**config.mk**
```make
export PLATFORM = asap7
export DESIGN_NAME = grf_scoreboard_flat
export DESIGN_NICKNAME = d
export VERILOG_FILES = /design/src/rtl/grf_scoreboard_if.sv /design/src/rtl/grf_scoreboard.sv /design/src/flat_wrapper.sv
export SDC_FILE = /design/constraint.sdc
export NUM_CORES = 1
export LEC_CHECK = 0
export ABC_CLOCK_PERIOD_IN_PS = 750
export BUFFER_PORTS_ARGS = -buffer_cell BUFx2_ASAP7_75t_R
export CAP_MARGIN = 25
export CORE_MARGIN = 1
export CORE_UTILIZATION = 30
export CORNER = WC
export CTS_CLUSTER_DIAMETER = 15
export CTS_CLUSTER_SIZE = 14
export DETAILED_ROUTE_END_ITERATION = 6
export RECOVER_POWER = 25
export SLEW_MARGIN = 20
export SYNTH_ARGS = -nofsm -noshare
export SYNTH_HDL_FRONTEND = slang
export SYNTH_SLANG_ARGS = --single-unit
```
**constraint.sdc**
```tcl
# times in ps, capacitances in fF
create_clock -name clk -period 750 [get_ports clk]
set_clock_uncertainty 20 [all_clocks]
set_input_delay 0 -clock clk [delete_from_list [all_inputs] [get_ports clk]]
set_output_delay 0 -clock clk [all_outputs]
set_load 0.5 [all_outputs]
```
**src/rtl/grf_scoreboard_if.sv**
```systemverilog
// Issue/retire/flush handshake between decode, writeback and the register scoreboard.
interface grf_scoreboard_if #(
  parameter int MAX_INFLIGHT = 4
);
  localparam int IW = $clog2(MAX_INFLIGHT + 1);

  logic          iss_valid;
  logic [4:0]    iss_rs;
  logic [4:0]    iss_rt;
  logic          iss_use_rs;
  logic          iss_use_rt;
  logic [4:0]    iss_rd;
  logic          ret_valid;
  logic [4:0]    ret_rd;
  logic          flush;
  logic          stall;
  logic          iss_ack;
  logic [31:0]   busy_vec;
  logic [IW-1:0] inflight;
  logic          err;

  modport master (
    output iss_valid, iss_rs, iss_rt, iss_use_rs, iss_use_rt, iss_rd,
    output ret_valid, ret_rd, flush,
    input  stall, iss_ack, busy_vec, inflight, err
  );

  modport slave (
    input  iss_valid, iss_rs, iss_rt, iss_use_rs, iss_use_rt, iss_rd,
    input  ret_valid, ret_rd, flush,
    output stall, iss_ack, busy_vec, inflight, err
  );
endinterface

```
**src/rtl/grf_scoreboard.sv**
```systemverilog
// Register-dependency scoreboard: per-register pending-write counters gate decode on RAW,
// WAW-saturation and total in-flight capacity; the final retire releases readers via RF bypass.
module grf_scoreboard #(
  parameter int CNT_W        = 2,
  parameter int MAX_INFLIGHT = 4
) (
  input logic             clk,
  input logic             reset,
  grf_scoreboard_if.slave bus
);
  localparam int IW = $clog2(MAX_INFLIGHT + 1);
  localparam logic [CNT_W-1:0] CNT_MAX = '1;
  localparam logic [CNT_W-1:0] CNT_ONE = CNT_W'(1);
  localparam logic [IW-1:0]    INF_MAX = IW'(MAX_INFLIGHT);

  logic [CNT_W-1:0] w_cnt [32];
  logic [IW-1:0]    r_inflight;
  logic             r_err;
  logic [31:0]      w_busy;
  logic             w_raw_rs, w_raw_rt, w_waw, w_cap, w_stall, w_ack;
  logic             w_inc, w_dec, w_bad;

  // A source waiting only on a write that retires this cycle is served by the RF bypass.
  assign w_raw_rs = bus.iss_use_rs && (bus.iss_rs != 5'd0) && (w_cnt[bus.iss_rs] != '0) &&
                    !(bus.ret_valid && (bus.ret_rd == bus.iss_rs) && (w_cnt[bus.iss_rs] == CNT_ONE));
  assign w_raw_rt = bus.iss_use_rt && (bus.iss_rt != 5'd0) && (w_cnt[bus.iss_rt] != '0) &&
                    !(bus.ret_valid && (bus.ret_rd == bus.iss_rt) && (w_cnt[bus.iss_rt] == CNT_ONE));

  assign w_dec   = bus.ret_valid && (bus.ret_rd != 5'd0) && (w_cnt[bus.ret_rd] != '0);
  assign w_bad   = bus.ret_valid && (bus.ret_rd != 5'd0) && (w_cnt[bus.ret_rd] == '0);
  assign w_waw   = (bus.iss_rd != 5'd0) && (w_cnt[bus.iss_rd] == CNT_MAX);
  assign w_cap   = (bus.iss_rd != 5'd0) && (r_inflight == INF_MAX) && !w_dec;
  assign w_stall = bus.iss_valid && !bus.flush && (w_raw_rs || w_raw_rt || w_waw || w_cap);
  assign w_ack   = bus.iss_valid && !w_stall;
  assign w_inc   = w_ack && (bus.iss_rd != 5'd0);

  assign w_cnt[0] = '0;

  for (genvar g = 1; g < 32; g++) begin : g_reg
    logic [CNT_W-1:0] r_c;
    logic             w_up, w_dn;
    assign w_up     = w_inc && (bus.iss_rd == 5'(g));
    assign w_dn     = w_dec && (bus.ret_rd == 5'(g));
    assign w_cnt[g] = r_c;

    // Issue and retire on the same register cancel out.
    always_ff @(posedge clk or posedge reset) begin
      if (reset)           r_c <= '0;
      else if (bus.flush)  r_c <= '0;
      else if (w_up && !w_dn) r_c <= r_c + CNT_ONE;
      else if (w_dn && !w_up) r_c <= r_c - CNT_ONE;
    end
  end

  always_ff @(posedge clk or posedge reset) begin
    if (reset) begin
      r_inflight <= '0;
      r_err      <= 1'b0;
    end else begin
      if (bus.flush)           r_inflight <= '0;
      else if (w_inc && !w_dec) r_inflight <= r_inflight + IW'(1);
      else if (w_dec && !w_inc) r_inflight <= r_inflight - IW'(1);
      if (w_bad) r_err <= 1'b1;
    end
  end

  always_comb begin
    w_busy = '0;
    for (int r = 1; r < 32; r++) w_busy[r] = (w_cnt[r] != '0);
  end

  assign bus.stall    = w_stall;
  assign bus.iss_ack  = w_ack;
  assign bus.busy_vec = w_busy;
  assign bus.inflight = r_inflight;
  assign bus.err      = r_err;
endmodule

```
**src/flat_wrapper.sv**
```systemverilog
// flat-port wrapper written by rule: the top's interface ports become plain ports
module grf_scoreboard_flat 
#(
  parameter int CNT_W        = 2,
  parameter int MAX_INFLIGHT = 4
)
  (clk, reset, bus_iss_valid, bus_iss_rs, bus_iss_rt, bus_iss_use_rs, bus_iss_use_rt, bus_iss_rd, bus_ret_valid, bus_ret_rd, bus_flush, bus_stall, bus_iss_ack, bus_busy_vec, bus_inflight, bus_err);
  grf_scoreboard_if #(.MAX_INFLIGHT(MAX_INFLIGHT)) bus_i ();
  input logic clk;
  input logic reset;
  input wire logic [$bits(bus_i.iss_valid)-1:0] bus_iss_valid;
  input wire logic [$bits(bus_i.iss_rs)-1:0] bus_iss_rs;
  input wire logic [$bits(bus_i.iss_rt)-1:0] bus_iss_rt;
  input wire logic [$bits(bus_i.iss_use_rs)-1:0] bus_iss_use_rs;
  input wire logic [$bits(bus_i.iss_use_rt)-1:0] bus_iss_use_rt;
  input wire logic [$bits(bus_i.iss_rd)-1:0] bus_iss_rd;
  input wire logic [$bits(bus_i.ret_valid)-1:0] bus_ret_valid;
  input wire logic [$bits(bus_i.ret_rd)-1:0] bus_ret_rd;
  input wire logic [$bits(bus_i.flush)-1:0] bus_flush;
  output wire logic [$bits(bus_i.stall)-1:0] bus_stall;
  output wire logic [$bits(bus_i.iss_ack)-1:0] bus_iss_ack;
  output wire logic [$bits(bus_i.busy_vec)-1:0] bus_busy_vec;
  output wire logic [$bits(bus_i.inflight)-1:0] bus_inflight;
  output wire logic [$bits(bus_i.err)-1:0] bus_err;
  assign bus_i.iss_valid = bus_iss_valid;
  assign bus_i.iss_rs = bus_iss_rs;
  assign bus_i.iss_rt = bus_iss_rt;
  assign bus_i.iss_use_rs = bus_iss_use_rs;
  assign bus_i.iss_use_rt = bus_iss_use_rt;
  assign bus_i.iss_rd = bus_iss_rd;
  assign bus_i.ret_valid = bus_ret_valid;
  assign bus_i.ret_rd = bus_ret_rd;
  assign bus_i.flush = bus_flush;
  assign bus_stall = bus_i.stall;
  assign bus_iss_ack = bus_i.iss_ack;
  assign bus_busy_vec = bus_i.busy_vec;
  assign bus_inflight = bus_i.inflight;
  assign bus_err = bus_i.err;
  grf_scoreboard #(.CNT_W(CNT_W), .MAX_INFLIGHT(MAX_INFLIGHT)) u_core (.clk(clk), .reset(reset), .bus(bus_i));
endmodule
```
Word-level counts from Yosys, hierarchy flattened. Index checks and enable logic that the tools add are counted.

Logic and storage cells: 569. Output and inout port bits: 38. Input bits: 27. Bits in registers: 66.

Reductions and logical operators: 288. Order comparisons: 4. Muxes and demuxes: 108. Add/sub/neg operators: 64. Equal/unequal tests: 68. Bitwise gates (word level): 4.

Operators with widths (number): $mux W2 (101); $eq A5 B5 Y1 const B (32); $logic_and A1 B1 Y1 (146); $reduce_bool A3 Y1 (32); $eq A5 B4 Y1 const B (16); $logic_not A1 Y1 (68); $reduce_bool A2 Y1 (34); $add A2 B1 Y2 const B (31); $sub A2 B1 Y2 const B (31); $bmux W2 S5 (4); $eq A5 B3 Y1 const B (8); $ge A6 B6 Y1 const B (4); $not A5 Y6 (4); $eq A5 B2 Y1 const B (4); $reduce_bool A5 Y1 (4); $eq A5 B1 Y1 const B (2); $eq A5 B5 Y1 (2); $mux W3 (3); $eq A2 B1 Y1 const B (2); $add A3 B1 Y3 const B (1); $eq A3 B3 Y1 const B (1); $logic_or A1 B1 Y1 (3); $sub A3 B1 Y3 const B (1); $eq A2 B2 Y1 const B (1); $logic_not A2 Y1 (1).

Logic depth before layout (Yosys ltp). Gate-level depths: netlist of the first run.

Depth in word-level cells: 21. Mapped depth: 14. Mapped depth without buffers: 10.

Worst setup path after synthesis of the first run. No wires, ideal clock.

Path type: register -> register. Start: reg u_core.g_reg[14].r_c[1]. End: reg u_core.g_reg[21].r_c[1]. Stages on the path, launching flop included: 14. Data required time: 690.9 ps. Slack: 71.4 ps. Path buffers: 3. Setup time: 39.1 ps. Data arrival time: 619.5 ps. Clock period less this slack: 678.6 ps. Cell sequence: DFFASRHQNx1 > BUFx2 > INVx1 > OA211x2 > AO21x1 > OR5x1 > OA211x2 > AO221x1 > OA31x2 > BUFx3 > BUFx3 > OA21x2 > OR3x1 > AOI21x1.

Longest elaborated chain between the ends: 18. Elaborated cells on any way between the ends: 46. Classes of those cells: eq/ne (3); mux (14); reduce/logical (29).

Ends and longest elaborated chain: start: declaration (RTL line grf_scoreboard.sv:40) `logic [CNT_W-1:0] r_c;`; start signal: assignment (RTL line grf_scoreboard.sv:50) `else if (w_up && !w_dn) r_c <= r_c + CNT_ONE;`; start signal: assignment (RTL line grf_scoreboard.sv:51) `else if (w_dn && !w_up) r_c <= r_c - CNT_ONE;`; $bmux W2 S5, on equally long branches; $mux W2, on equally long branches (2 in series); $eq A2 B1 Y1, on equally long branches (RTL line grf_scoreboard.sv:25, grf_scoreboard.sv:27); $logic_and A1 B1 Y1, on equally long branches (RTL line grf_scoreboard.sv:25, grf_scoreboard.sv:27); $logic_not A1 Y1, on equally long branches (RTL line grf_scoreboard.sv:25, grf_scoreboard.sv:27); $logic_and A1 B1 Y1, on equally long branches (RTL line grf_scoreboard.sv:24, grf_scoreboard.sv:26); $logic_or A1 B1 Y1 (3 in series) (RTL line grf_scoreboard.sv:33) `assign w_stall = bus.iss_valid && !bus.flush && (w_raw_rs || w_raw_rt || w_waw || w_cap);`; $logic_and A1 B1 Y1 (RTL line grf_scoreboard.sv:33); $logic_not A1 Y1 (RTL line grf_scoreboard.sv:34) `assign w_ack = bus.iss_valid && !w_stall;`; $logic_and A1 B1 Y1 (RTL line grf_scoreboard.sv:34); $logic_and A1 B1 Y1 (RTL line grf_scoreboard.sv:35) `assign w_inc = w_ack && (bus.iss_rd != 5'd0);`; $logic_and A1 B1 Y1 (RTL line grf_scoreboard.sv:42) `assign w_up = w_inc && (bus.iss_rd == 5'(g));`; $logic_and A1 B1 Y1 or $logic_not A1 Y1 (tied branches) (RTL line grf_scoreboard.sv:50, grf_scoreboard.sv:51); $mux W2 or $logic_and A1 B1 Y1 (tied branches) (RTL line grf_scoreboard.sv:50, grf_scoreboard.sv:51); $mux W2 or $reduce_bool A3 Y1 (tied branches); end signal: assignment (RTL line grf_scoreboard.sv:50); end signal: assignment (RTL line grf_scoreboard.sv:51); end: declaration (RTL line grf_scoreboard.sv:40).

Several ways; a longest one is shown, not always the timed one. The select of a mux whose other input is x is not followed. A chain may end at the register's enable or synchronous reset.

Worst setup path in the final report of the first run.
Start: reg u_core.g_reg[6].r_c[1]. End: reg u_core.g_reg[31].r_c[0].

Longest elaborated chain between the ends: 18. Elaborated cells on any way between the ends: 46. Classes of those cells: eq/ne (3); mux (14); reduce/logical (29).

Ends and longest elaborated chain (RTL line): start: declaration (grf_scoreboard.sv:40); start signal: assignment (grf_scoreboard.sv:50); start signal: assignment (grf_scoreboard.sv:51); $bmux W2 S5, on equally long branches; $mux W2, on equally long branches (2 in series); $eq A2 B1 Y1, on equally long branches (grf_scoreboard.sv:25, grf_scoreboard.sv:27); $logic_and A1 B1 Y1, on equally long branches (grf_scoreboard.sv:25, grf_scoreboard.sv:27); $logic_not A1 Y1, on equally long branches (grf_scoreboard.sv:25, grf_scoreboard.sv:27); $logic_and A1 B1 Y1, on equally long branches (grf_scoreboard.sv:24, grf_scoreboard.sv:26); $logic_or A1 B1 Y1 (3 in series) (grf_scoreboard.sv:33); $logic_and A1 B1 Y1 (grf_scoreboard.sv:33); $logic_not A1 Y1 (grf_scoreboard.sv:34); $logic_and A1 B1 Y1 (grf_scoreboard.sv:34); $logic_and A1 B1 Y1 (grf_scoreboard.sv:35); $logic_and A1 B1 Y1 (grf_scoreboard.sv:42); $logic_and A1 B1 Y1 or $logic_not A1 Y1 (tied branches) (grf_scoreboard.sv:50, grf_scoreboard.sv:51); $mux W2 or $logic_and A1 B1 Y1 (tied branches) (grf_scoreboard.sv:50, grf_scoreboard.sv:51); $mux W2 or $reduce_bool A3 Y1 (tied branches); end signal: assignment (grf_scoreboard.sv:50); end signal: assignment (grf_scoreboard.sv:51); end: declaration (grf_scoreboard.sv:40).

Several ways; a longest one is shown, not always the timed one. The select of a mux whose other input is x is not followed.

==> impl_metrics.env, run 1 <==
export IMPL_crit_slowest_cell="DFFASRHQNx1"
export IMPL_cp_required_ps=798
export IMPL_dp_cells=1349
export IMPL_worst_pin_slew_ps=315
export IMPL_hpwlAfterDp_um=3170
export IMPL_setup_tns_ps=0
export IMPL_status="finished clean"
export IMPL_die_h_um=22.5
export IMPL_drc_errors=0
export IMPL_cts_tree="done"
export IMPL_power_frac_seq_pct=25.2
export IMPL_relSlewSlack_pct=1.58
export IMPL_p_per_area_nw_per_um2=1400
export IMPL_die_w_um=22.5
export IMPL_num_nets_final=1271
export IMPL_layout_drive_gt1_share_pct=37.6
export IMPL_num_vias=11471
export IMPL_reg2reg_depth=10
export IMPL_synth_area_um2=126
export IMPL_gp_congestion=0.644
export IMPL_cts_reportedPaths_clkPinSlew_ps=31
export IMPL_cp_arrival_ps=788
export IMPL_avgSynthCellArea_um2=0.116
export IMPL_track_usage_pct=9.58
export IMPL_cp_max_fo=10
export IMPL_rsz0062_at_grt="true"
export IMPL_grt_pass1_wl_um=5880
export IMPL_drt_wl_total_um=4080
export IMPL_die_area_um2=505
export IMPL_pre_cts_ws_ps=4.73
export IMPL_cts_sinks=66
export IMPL_insertion_delay_ps=98
export IMPL_crit_cells=10
export IMPL_cp_top_family="simple AND/OR/NAND/NOR gates"
export IMPL_power_switching_mw=0.0840
export IMPL_wire_per_inst_um=2.92
export IMPL_critPathMaxStageDelay_ps=138
export IMPL_yosys_warnings=1
export IMPL_cts_buffer_depth=2
export IMPL_ios=65
export IMPL_intPower_mw=0.112
export IMPL_port_buffer_count=63
export IMPL_async_flop_share_pct=100
export IMPL_worstPathCellList="NAND2x1 -> AOI211x1 -> NOR3x1 -> OR4x1 -> AND4x1 -> BUFx2 -> AND2x2 -> XNOR2x2 -> XNOR2x2 -> AND2x2"
export IMPL_hold_class="in2reg"
export IMPL_syn_to_final_growth_pct=12.2
export IMPL_cp_start_kind="flip-flop"
export IMPL_ant_nets=0
export IMPL_htreeDepth=3
export IMPL_n_antenna_cell=0
export IMPL_power_frac_comb_pct=43.8
export IMPL_numCtsBuffers=9
export IMPL_period_share_pct=98.6
export IMPL_grt_max_degree=42
export IMPL_p_leak_nw=1720
export IMPL_yosysSeqAreaShare_pct=19.9
export IMPL_drt_vias_per_instance=8.20
export IMPL_cts_root_buf="BUFx4"
export IMPL_drv_cap=0
export IMPL_first_iter_violations=336
export IMPL_endpoint_kind="flip-flop"
export IMPL_max_freq_mhz=1350
export IMPL_fin_hold_ws_ps=6.96
export IMPL_fin_ws_ps=10.3
export IMPL_slew_violations=0
export IMPL_synth_flop_cell="DFFASRHQNx1"
export IMPL_core_um2=413
export IMPL_firstDrtPassIters=4
export IMPL_final_cell_mix="BUFx2 (157), NAND2x1 (144), AND3x1 (85), OA211x2 (78), AND2x2 (73)"
export IMPL_placementRows=75
export IMPL_clkPwrFrac_pct=30.9
export IMPL_cp_num_buf_inv=1
export IMPL_hold_path_depth=5
export IMPL_syn_inst=1088
export IMPL_layout_commonest_cell="BUFx2"
export IMPL_grt_remaining_overflow=0
export IMPL_grt_pass1_vias=9882
export IMPL_initial_core_util_pct=30.4
export IMPL_irDropWorstVdd_mv=0.578
export IMPL_fin_crit_ps=740
export IMPL_final_cells=1399
export IMPL_synth_cell_type_count=41
export IMPL_ys_seq_elements=66
export IMPL_hold_violations=0
export IMPL_switching_share_pct=42.6
export IMPL_worstSetupPathType="reg2reg"
export IMPL_nFillCells=2111
export IMPL_final_setup_viol_count=0
-- synthesized netlist by cell type, types with 4 or more instances --
library cell,n,area (um2)
BUFx3,17,1.49
DFFASRHQNx1,66,25.0
OAI21x1,39,4.55
OA211x2,78,9.10
AO21x1,38,3.32
AOI221x1,4,0.816
NOR2x1,42,3.67
OA21x2,48,4.90
AOI21x1,63,7.35
OR2x2,10,0.875
AO221x1,10,1.46
AOI211x1,8,1.40
OR5x1,8,0.933
OR3x1,50,4.37
INVx1,73,3.19
NAND2x1,144,12.6
XOR2x2,11,1.76
OA33x2,5,0.729
NOR3x1,8,1.28
XNOR2x2,33,5.29
AND2x2,73,6.39
AND4x1,27,2.76
AND3x1,85,7.44
OR4x1,18,1.84
AND5x1,5,0.583
NAND3x1,17,2.73
BUFx2,81,5.90
-- logic make-up (layout without fill, tap and decap cells) --
group	after synthesis	after routing	synth area share, %
AND/OR/NAND/NOR	488	488	36.3
AO/OA/AOI/OAI	308	308	28.8
buffers and inverters	178	274	9.05
flip-flops	66	66	19.9
XOR/XNOR	46	46	5.89
other	2	67	0.0696
-- flip-flops by register name, indices dropped and copies added (netlist names) --
name and cells:
u_core.bus.inflight 3, u_core.bus.err 1, u_core.g.r_c 62
-- power groups by stage --
| stage | clock, mW | sequential (mW) | combinational, mW |
|---|---|---|---|
| 2_1_floorplan | 0 | 0.0503 | 0.0682 |
| 3_3_place_gp | 0 | 0.0513 | 0.0831 |
| 3_5_place_dp | 0 | 0.0513 | 0.0834 |
| 4_1_cts | 0.0618 | 0.0498 | 0.0854 |
| 5_1_grt | 0.0642 | 0.0499 | 0.0896 |
| 6_report | 0.0611 | 0.0498 | 0.0866 |
-- layer usage --
layer / vias to the layer above / routed length [um] / GRT usage, %
M6: 0 / 6 / 0
M1: 4077 / - / -
M2: 6390 / 1470 / 21.9
M3: 898 / 2030 / 20.0
M7: - / 0 / 0
M5: 2 / 95 / 1.91
M4: 104 / 476 / 2.66
-- what timing repair did --
action	4_1_cts	5_1_grt
setup buffers	18	3
setup endpoints to repair	1	4
cloned	0	0
hold endpoints to repair	57	0
hold buffers	13	0
-- area by class of cell --
| cell class | instances | area, um2 | area share, % |
|---|---|---|---|
| multi-input combinational | 842 | 89.2 | 63.3 |
| sequential | 66 | 25.0 | 17.7 |
| timing repair buffer | 183 | 14.5 | 10.3 |
| tap | 150 | 4.37 | 3.10 |
| inverter | 75 | 3.32 | 2.36 |
| tie | 67 | 2.93 | 2.08 |
| clock buffer | 15 | 1.62 | 1.15 |
| clock inverter | 1 | 0.0729 | 0.0517 |
-- stage by stage --
stage / power, mW / utilization, % / instance area (um2)
floorplan: 0.119 / - / 129
global placement: 0.134 / 33.0 / 137
detailed placement: 0.135 / 33.0 / 137
CTS: 0.197 / 34.1 / 141
global route: 0.204 / 34.1 / 141
finish: 0.197 / 34.1 / 141
-- tightest hold or removal path, stage by stage --
cell and delay (ps):
BUFx2 38, OR4x1 33, OA21x2 33, OR3x1 25, AOI21x1 14
-- worst paths after layout --
kind,slack (ps),from,end
setup / recovery,10,u_core.g_reg[6].r_c[1],u_core.g_reg[31].r_c[0]
max in group asynchronous,535,reset,u_core.g_reg[7].r_c[1]
hold reg to reg,63,u_core.bus.err,u_core.bus.err
min in group asynchronous,65,reset,u_core.g_reg[15].r_c[0]
hold / removal,7,bus_iss_rd[4],u_core.g_reg[13].r_c[1]
setup reg to reg,10,u_core.g_reg[6].r_c[1],u_core.g_reg[31].r_c[0]
Note: power is estimated with default switching activity, not from simulation.
==> run 2: changes to the inputs <==
Settings changed: ABC_AREA from default to 1, SETUP_SLACK_MARGIN from default to 30.0.
==> run 2 against run 1 <==
Compared with the run above:
- non-clock buffer count increased by 57
- via count increased by 6.7%
- critical path depth increased by 8
- flip-flop and latch count unchanged
- final cell count increased by 22%
- utilization increased by 0.59 points
- largest cell class unchanged
- routed wire length increased by 4.4%
- sequential share of layout area decreased by 2.8 points
- design area increased by 19%
- worst setup slack improved by 24 ps
- critical path type unchanged
- global-route usage decreased by 0.83 points
- register-to-register slack improved by 24 ps
==> impl_metrics.env, run 2 <==
export IMPL_nFillCells=2425
export IMPL_synth_most_common_cell="NAND2x1"
export IMPL_grt_pass1_wl_um=6280
export IMPL_cp_top_family="simple AND/OR/NAND/NOR gates"
export IMPL_hold_class="in2reg"
export IMPL_hpwlAfterDp_um=3460
export IMPL_critPathMaxStageDelay_ps=118
export IMPL_largest_reg_flops=62
export IMPL_dr_wl_m3_um=1970
export IMPL_cts_root_buf="BUFx8"
export IMPL_slew_violations=0
export IMPL_track_usage_pct=8.75
export IMPL_cts_sinks=66
export IMPL_worstSetupPathType="reg2reg"
export IMPL_first_iter_violations=127
export IMPL_layout_commonest_cell="NAND2x1"
export IMPL_die_h_um=24.1
export IMPL_drt_wl_total_um=4260
export IMPL_yosysSeqAreaShare_pct=17.0
export IMPL_syn_inst=1322
export IMPL_wl_m4_um=536
export IMPL_port_buffer_count=63
export IMPL_worstHoldEndpoint="u_core.bus.inflight[1]"
export IMPL_htreeDepth=3
export IMPL_ios=65
export IMPL_die_w_um=24.1
export IMPL_placementRows=81
export IMPL_ant_nets=0
export IMPL_netlist_top_cells_area="DFFASRHQNx1 (17%), NAND2x1 (14%), OAI21x1 (14%), AOI21x1 (12%), NOR2x1 (12%)"
export IMPL_hold_path_depth=3
export IMPL_num_nets_final=1567
export IMPL_fin_area_um2=168
export IMPL_layout_drive_gt1_share_pct=26.1
export IMPL_yosys_top_cells_count="NAND2x1 (240), NOR2x1 (202), OAI21x1 (175), AOI21x1 (153), INVx1 (132)"
export IMPL_gp_congestion=0.632
export IMPL_syn_to_final_growth_pct=14.1
export IMPL_drc_errors=0
export IMPL_hold_start="bus_flush"
export IMPL_numCtsBuffers=9
export IMPL_fin_hold_ws_ps=8.04
export IMPL_cp_arrival_ps=745
export IMPL_insertion_delay_ps=79
export IMPL_yosys_warnings=1
export IMPL_placed_area_um2=161
export IMPL_cts_tree="done"
export IMPL_endpoint_kind="flip-flop"
export IMPL_r2r_start="u_core.g_reg[4].r_c[1]"
export IMPL_drt_vias_per_instance=7.17
export IMPL_p_leak_nw=1690
export IMPL_synth_flop_cell="DFFASRHQNx1"
export IMPL_status="finished clean"
export IMPL_grt_remaining_overflow=0
export IMPL_rsz0062_at_grt="true"
export IMPL_synth_top_area_share_pct=17.0
export IMPL_largest_register="u_core.g.r_c"
export IMPL_grt_pass1_vias=10609
export IMPL_cts_buffer_depth=2
export IMPL_die_area_um2=582
export IMPL_synth_top_area_cell="DFFASRHQNx1"
export IMPL_firstDrtPassIters=3
export IMPL_r2r_end="u_core.g_reg[24].r_c[0]"
export IMPL_crit_slowest_cell="DFFASRHQNx1"
export IMPL_cp_required_ps=780
export IMPL_cp_start_kind="flip-flop"
export IMPL_wl_m2_um=1690
export IMPL_async_flop_share_pct=100
export IMPL_period_share_pct=95.4
export IMPL_n_antenna_cell=0
export IMPL_core_um2=483
export IMPL_reg2reg_slack_ps=34
export IMPL_regArea_um2=25.0
export IMPL_synth_cell_type_count=36
export IMPL_multi_input_area_um2=107
export IMPL_grt_max_degree=45
export IMPL_fin_crit_ps=716
export IMPL_relSlewSlack_pct=27.7
export IMPL_drv_cap=0
export IMPL_worst_pin_slew_ps=231
export IMPL_reg2reg_depth=18
export IMPL_cp_num_buf_inv=3
export IMPL_synth_area_um2=147
export IMPL_cp_max_fo=6
export IMPL_final_setup_viol_count=0
export IMPL_wire_per_inst_um=2.50
export IMPL_initial_core_util_pct=30.4
export IMPL_p_per_area_nw_per_um2=3330
export IMPL_cts_reportedPaths_clkPinSlew_ps=24
export IMPL_max_freq_mhz=1400
export IMPL_setup_tns_ps=0
export IMPL_ys_seq_elements=66
export IMPL_num_vias=12237
export IMPL_worstPathCellList="BUFx6f -> NOR2x1 -> OAI21x1 -> AOI21x1 -> OAI21x1 -> AOI21x1 -> NOR2x1 -> AOI21x1 -> NOR2x1 -> OAI21x1 -> AOI21x1 -> BUFx3 -> NAND2x2 -> BUFx6f -> OR3x1 -> NAND2x1 -> NAND2x1 -> OAI21x1"
export IMPL_final_cell_mix="NAND2x1 (240), NOR2x1 (199), BUFx2 (193), OAI21x1 (175), AOI21x1 (153)"
export IMPL_irDropWorstVdd_mv=0.966
export IMPL_avgSynthCellArea_um2=0.111
export IMPL_hold_violations=0
## run 2: cell types whose count changed in the layout (fill, tap and decap cells not counted), moves of 51 or more
cell     change
NOR2x1     +157
OAI21x1    +136
NAND2x1     +96
AOI21x1     +90
OA211x2     -78
AND3x1      -67
INVx1       +51
## run 2: power breakdown
| group | internal (mW) | switching [mW] | leakage, nW | total [mW] |
|---|---|---|---|---|
| Clock | 0.0466 | 0.0334 | 44.4 | 0.0800 |
| Sequential | 0.0942 | 0.0180 | 144 | 0.112 |
| Combinational | 0.158 | 0.207 | 1500 | 0.366 |
## run 2: cells by family (layout without fill, tap and decap cells)
logic type	Yosys count	after routing	synth area share [%]
AND/OR/NAND/NOR	594	594	37.9
AO/OA/AOI/OAI	379	379	29.9
buffers and inverters	238	396	10.5
flip-flops	66	66	17.0
XOR/XNOR	43	43	4.69
other	2	67	0.0595
## run 2: per-stage QoR
step | setup WS [ps] | power (mW) | cells | util (%)
after floorplan | 62.4 | 0.385 | 1387 | -
after global routing | 11.9 | 0.582 | 1707 | 34.7
after CTS | 24.6 | 0.555 | 1681 | 34.2
after global placement | 24.4 | 0.464 | 1650 | 33.4
final | 34.5 | 0.559 | 1707 | 34.7
after detailed placement | 18.3 | 0.466 | 1650 | 33.4
## run 2: what timing repair did
item | in CTS | in global routing
hold buffers | 5 | 2
pin swaps | 1 | 29
setup endpoints to repair | 18 | 50
gates resized for setup | 7 | 24
endpoints found under the hold margin | 44 | 22
setup buffers | 10 | 22
cloned | 0 | 0
## run 2: cell type report
class,count,share of cell area [%]
multi-input combinational,1016,63.6
sequential,66,14.9
timing repair buffer,240,11.6
inverter,140,3.86
tap,162,2.82
tie,67,1.75
clock buffer,15,1.40
clock inverter,1,0.0435
## run 2: tightest hold or removal path, cell delays in order
cell and delay [ps]:
BUFx4 65, AO21x1 45, OAI22x1 14
## run 2: worst max path at each step
| stage | start | cells past startpoint | slack [ps] | endpoint |
|---|---|---|---|---|
| floorplan | u_core.g_reg[29].r_c[0] | 19 | 62 | u_core.g_reg[14].r_c[0] |
| global placement | bus_ret_rd[0] | 20 | 24 | u_core.g_reg[13].r_c[0] |
| detailed placement | u_core.g_reg[4].r_c[1] | 18 | 18 | u_core.g_reg[2].r_c[0] |
| CTS | u_core.g_reg[1].r_c[1] | 18 | 25 | u_core.g_reg[29].r_c[1] |
| global route | u_core.g_reg[4].r_c[1] | 18 | 12 | u_core.g_reg[24].r_c[0] |
| finish | u_core.g_reg[4].r_c[1] | 18 | 34 | u_core.g_reg[24].r_c[0] |
## run 2: per-layer routing
layer / vias up / share of wire [%] / track usage [%]
M7: - / 0 / 0
M6: 0 / 0.094 / 0
M5: 4 / 1.3 / 1.23
M4: 59 / 13 / 2.00
M3: 763 / 46 / 16.8
M2: 6840 / 40 / 22.6
M1: 4571 / - / -
==> run 3: changes to the inputs <==
Settings changed: GPL_TIMING_DRIVEN from default to 0.
==> run 3 against run 2 <==
Compared with the run above:
- clock-buffer cell count is the same
- combinational power rose by 9.8%
- sequential share of layout area shrank 0.87 points
- global-route usage is 0.78 points higher
- largest cell class unchanged
==> impl_metrics.env, run 3 (synthesis gave the netlist of run 2 again) <==
export IMPL_fin_crit_ps=728
export IMPL_cts_reportedPaths_clkPinSlew_ps=24
export IMPL_die_area_um2=582
export IMPL_hold_violations=0
export IMPL_first_iter_violations=178
export IMPL_largest_register="u_core.g.r_c"
export IMPL_p_leak_nw=1910
export IMPL_placementRows=81
export IMPL_final_cell_mix="NAND2x1 (222), BUFx2 (201), NOR2x1 (196), OAI21x1 (175), AOI21x1 (153)"
export IMPL_drt_vias_per_instance=7.27
export IMPL_wire_per_inst_um=2.68
export IMPL_fin_ws_ps=21.5
export IMPL_insertion_delay_ps=79
export IMPL_cts_buffer_depth=2
export IMPL_relSlewSlack_pct=34.4
export IMPL_num_vias=12890
export IMPL_layout_drive_gt1_share_pct=32.1
export IMPL_ios=65
export IMPL_firstDrtPassIters=5
export IMPL_core_um2=483
export IMPL_track_usage_pct=9.53
export IMPL_n_antenna_cell=0
export IMPL_cts_root_buf="BUFx8"
export IMPL_final_cells=1774
export IMPL_grt_pass1_wl_um=6700
export IMPL_irDropWorstVdd_mv=1.00
export IMPL_hold_class="in2reg"
export IMPL_cp_start_kind="flip-flop"
export IMPL_dp_cells=1602
export IMPL_numCtsBuffers=9
export IMPL_worstSetupPathType="reg2reg"
export IMPL_die_h_um=24.1
export IMPL_endpoint_kind="flip-flop"
export IMPL_wl_m4_um=636
export IMPL_layout_commonest_cell="NAND2x1"
export IMPL_syn_to_final_growth_pct=21.2
export IMPL_cp_required_ps=779
export IMPL_slew_violations=0
export IMPL_pre_cts_ws_ps=-41.9
export IMPL_cp_arrival_ps=757
export IMPL_htreeDepth=3
export IMPL_routed_top_layer="M6"
export IMPL_initial_core_util_pct=30.4
export IMPL_num_nets_final=1634
export IMPL_drv_cap=0
export IMPL_final_setup_viol_count=0
export IMPL_cts_tree="done"
export IMPL_hpwlAfterDp_um=3660
export IMPL_status="finished clean"
export IMPL_fin_hold_ws_ps=16.2
export IMPL_largest_reg_flops=62
export IMPL_cts_sinks=66
export IMPL_period_share_pct=97.1
export IMPL_die_w_um=24.1
export IMPL_worst_pin_slew_ps=210
export IMPL_cp_max_fo=6
export IMPL_grt_max_degree=29
export IMPL_wl_m2_um=1760
export IMPL_dr_wl_m3_um=2290
export IMPL_port_buffer_count=51
export IMPL_ant_nets=0
export IMPL_p_per_area_nw_per_um2=3300
export IMPL_grt_pass1_vias=10831
export IMPL_gp_congestion=0.640
export IMPL_max_freq_mhz=1370
export IMPL_drc_errors=0
export IMPL_grt_remaining_overflow=0
export IMPL_drt_wl_total_um=4750
export IMPL_rsz0062_at_grt="true"
[run 3: cell count changes in the layout (fill, tap and decap cells not counted), moves of 3 or more]
cell / delta
NAND2x2: +18
BUFx2: +8
BUFx3: +19
INVx1: -28
BUFx6f: +33
NAND2x1: -18
BUFx4f: +5
INVx2: +24
NOR2x2: +3
NOR2x1: -3
BUFx12f: +4
[run 3: metal layers]
| metal | up-vias | GRT usage, % |
|---|---|---|
| M7 | - | 0 |
| M6 | 0 | 0 |
| M5 | 2 | 1.30 |
| M4 | 69 | 2.75 |
| M3 | 904 | 19.0 |
| M2 | 7211 | 23.2 |
| M1 | 4704 | - |
[run 3: repair_timing]
| item | CTS | global route |
|---|---|---|
| pin swaps | 7 | 90 |
| endpoints found under the hold margin | 41 | 0 |
| setup endpoints to repair | 63 | 60 |
| hold buffers | 9 | 0 |
| gates cloned | 0 | 3 |
| setup buffers | 47 | 97 |
| resized for setup | 82 | 66 |
[run 3: metrics by stage]
stage / utilization (%) / power (mW) / instance area (um2) / setup TNS, ps
2_1_floorplan: - / 0.385 / 150 / 0
3_3_place_gp: 32.8 / 0.448 / 158 / -1372
3_5_place_dp: 32.9 / 0.451 / 159 / -1431
4_1_cts: 34.8 / 0.555 / 168 / 0
5_1_grt: 36.9 / 0.609 / 178 / 0
6_report: 36.9 / 0.587 / 178 / 0
[run 3: area by class of cell]
cell class,instances,area [um2]
Buffer,98,11.2
Clock buffer,15,2.27
Clock inverter,1,0.0729
Fill cell,2416,305
Inverter,140,7.00
Multi-Input combinational cell,1016,108
Sequential cell,66,25.0
Tap cell,162,4.72
Tie cell,67,2.93
Timing Repair Buffer,209,16.8
[run 3: final timing paths]
check                                               end  depth (start not counted)  slack [ps]                    start
min in group asynchronous        u_core.bus.inflight[1]                          6          35                    reset
worst max-delay path             u_core.g_reg[1].r_c[0]                         19          22  u_core.g_reg[16].r_c[1]
max in group asynchronous       u_core.g_reg[15].r_c[1]                          7         482                    reset
worst min register to register   u_core.bus.inflight[1]                          1          77   u_core.bus.inflight[1]
worst min-delay path             u_core.bus.inflight[1]                          6          16                bus_flush
worst max register to register   u_core.g_reg[1].r_c[0]                         19          22  u_core.g_reg[16].r_c[1]
[run 3: report_power, final]
| part | internal (mW) | total (mW) | leakage [nW] | switching, mW |
|---|---|---|---|---|
| combinational | 0.176 | 0.402 | 1720 | 0.225 |
| clock | 0.0449 | 0.0775 | 43.0 | 0.0325 |
| sequential | 0.0942 | 0.108 | 144 | 0.0132 |
| total | 0.315 | 0.587 | 1910 | 0.271 |
[run 3: worst max-delay path, cell delays in order (launching register included)]
cell	delay [ps]
DFFASRHQNx1	114
NAND2x1	31
NAND2x1	25
OAI21x1	22
NOR2x1	28
OAI21x1	21
NOR2x1	28
NAND2x2	23
NAND3x2	37
AOI21x1	29
OAI21x1	32
AOI21x1	22
BUFx6f	41
NAND2x2	27
NOR2x2	38
BUFx2	42
NAND2x1	23
NOR2x1	27
OR2x2	43
OAI21x1	20
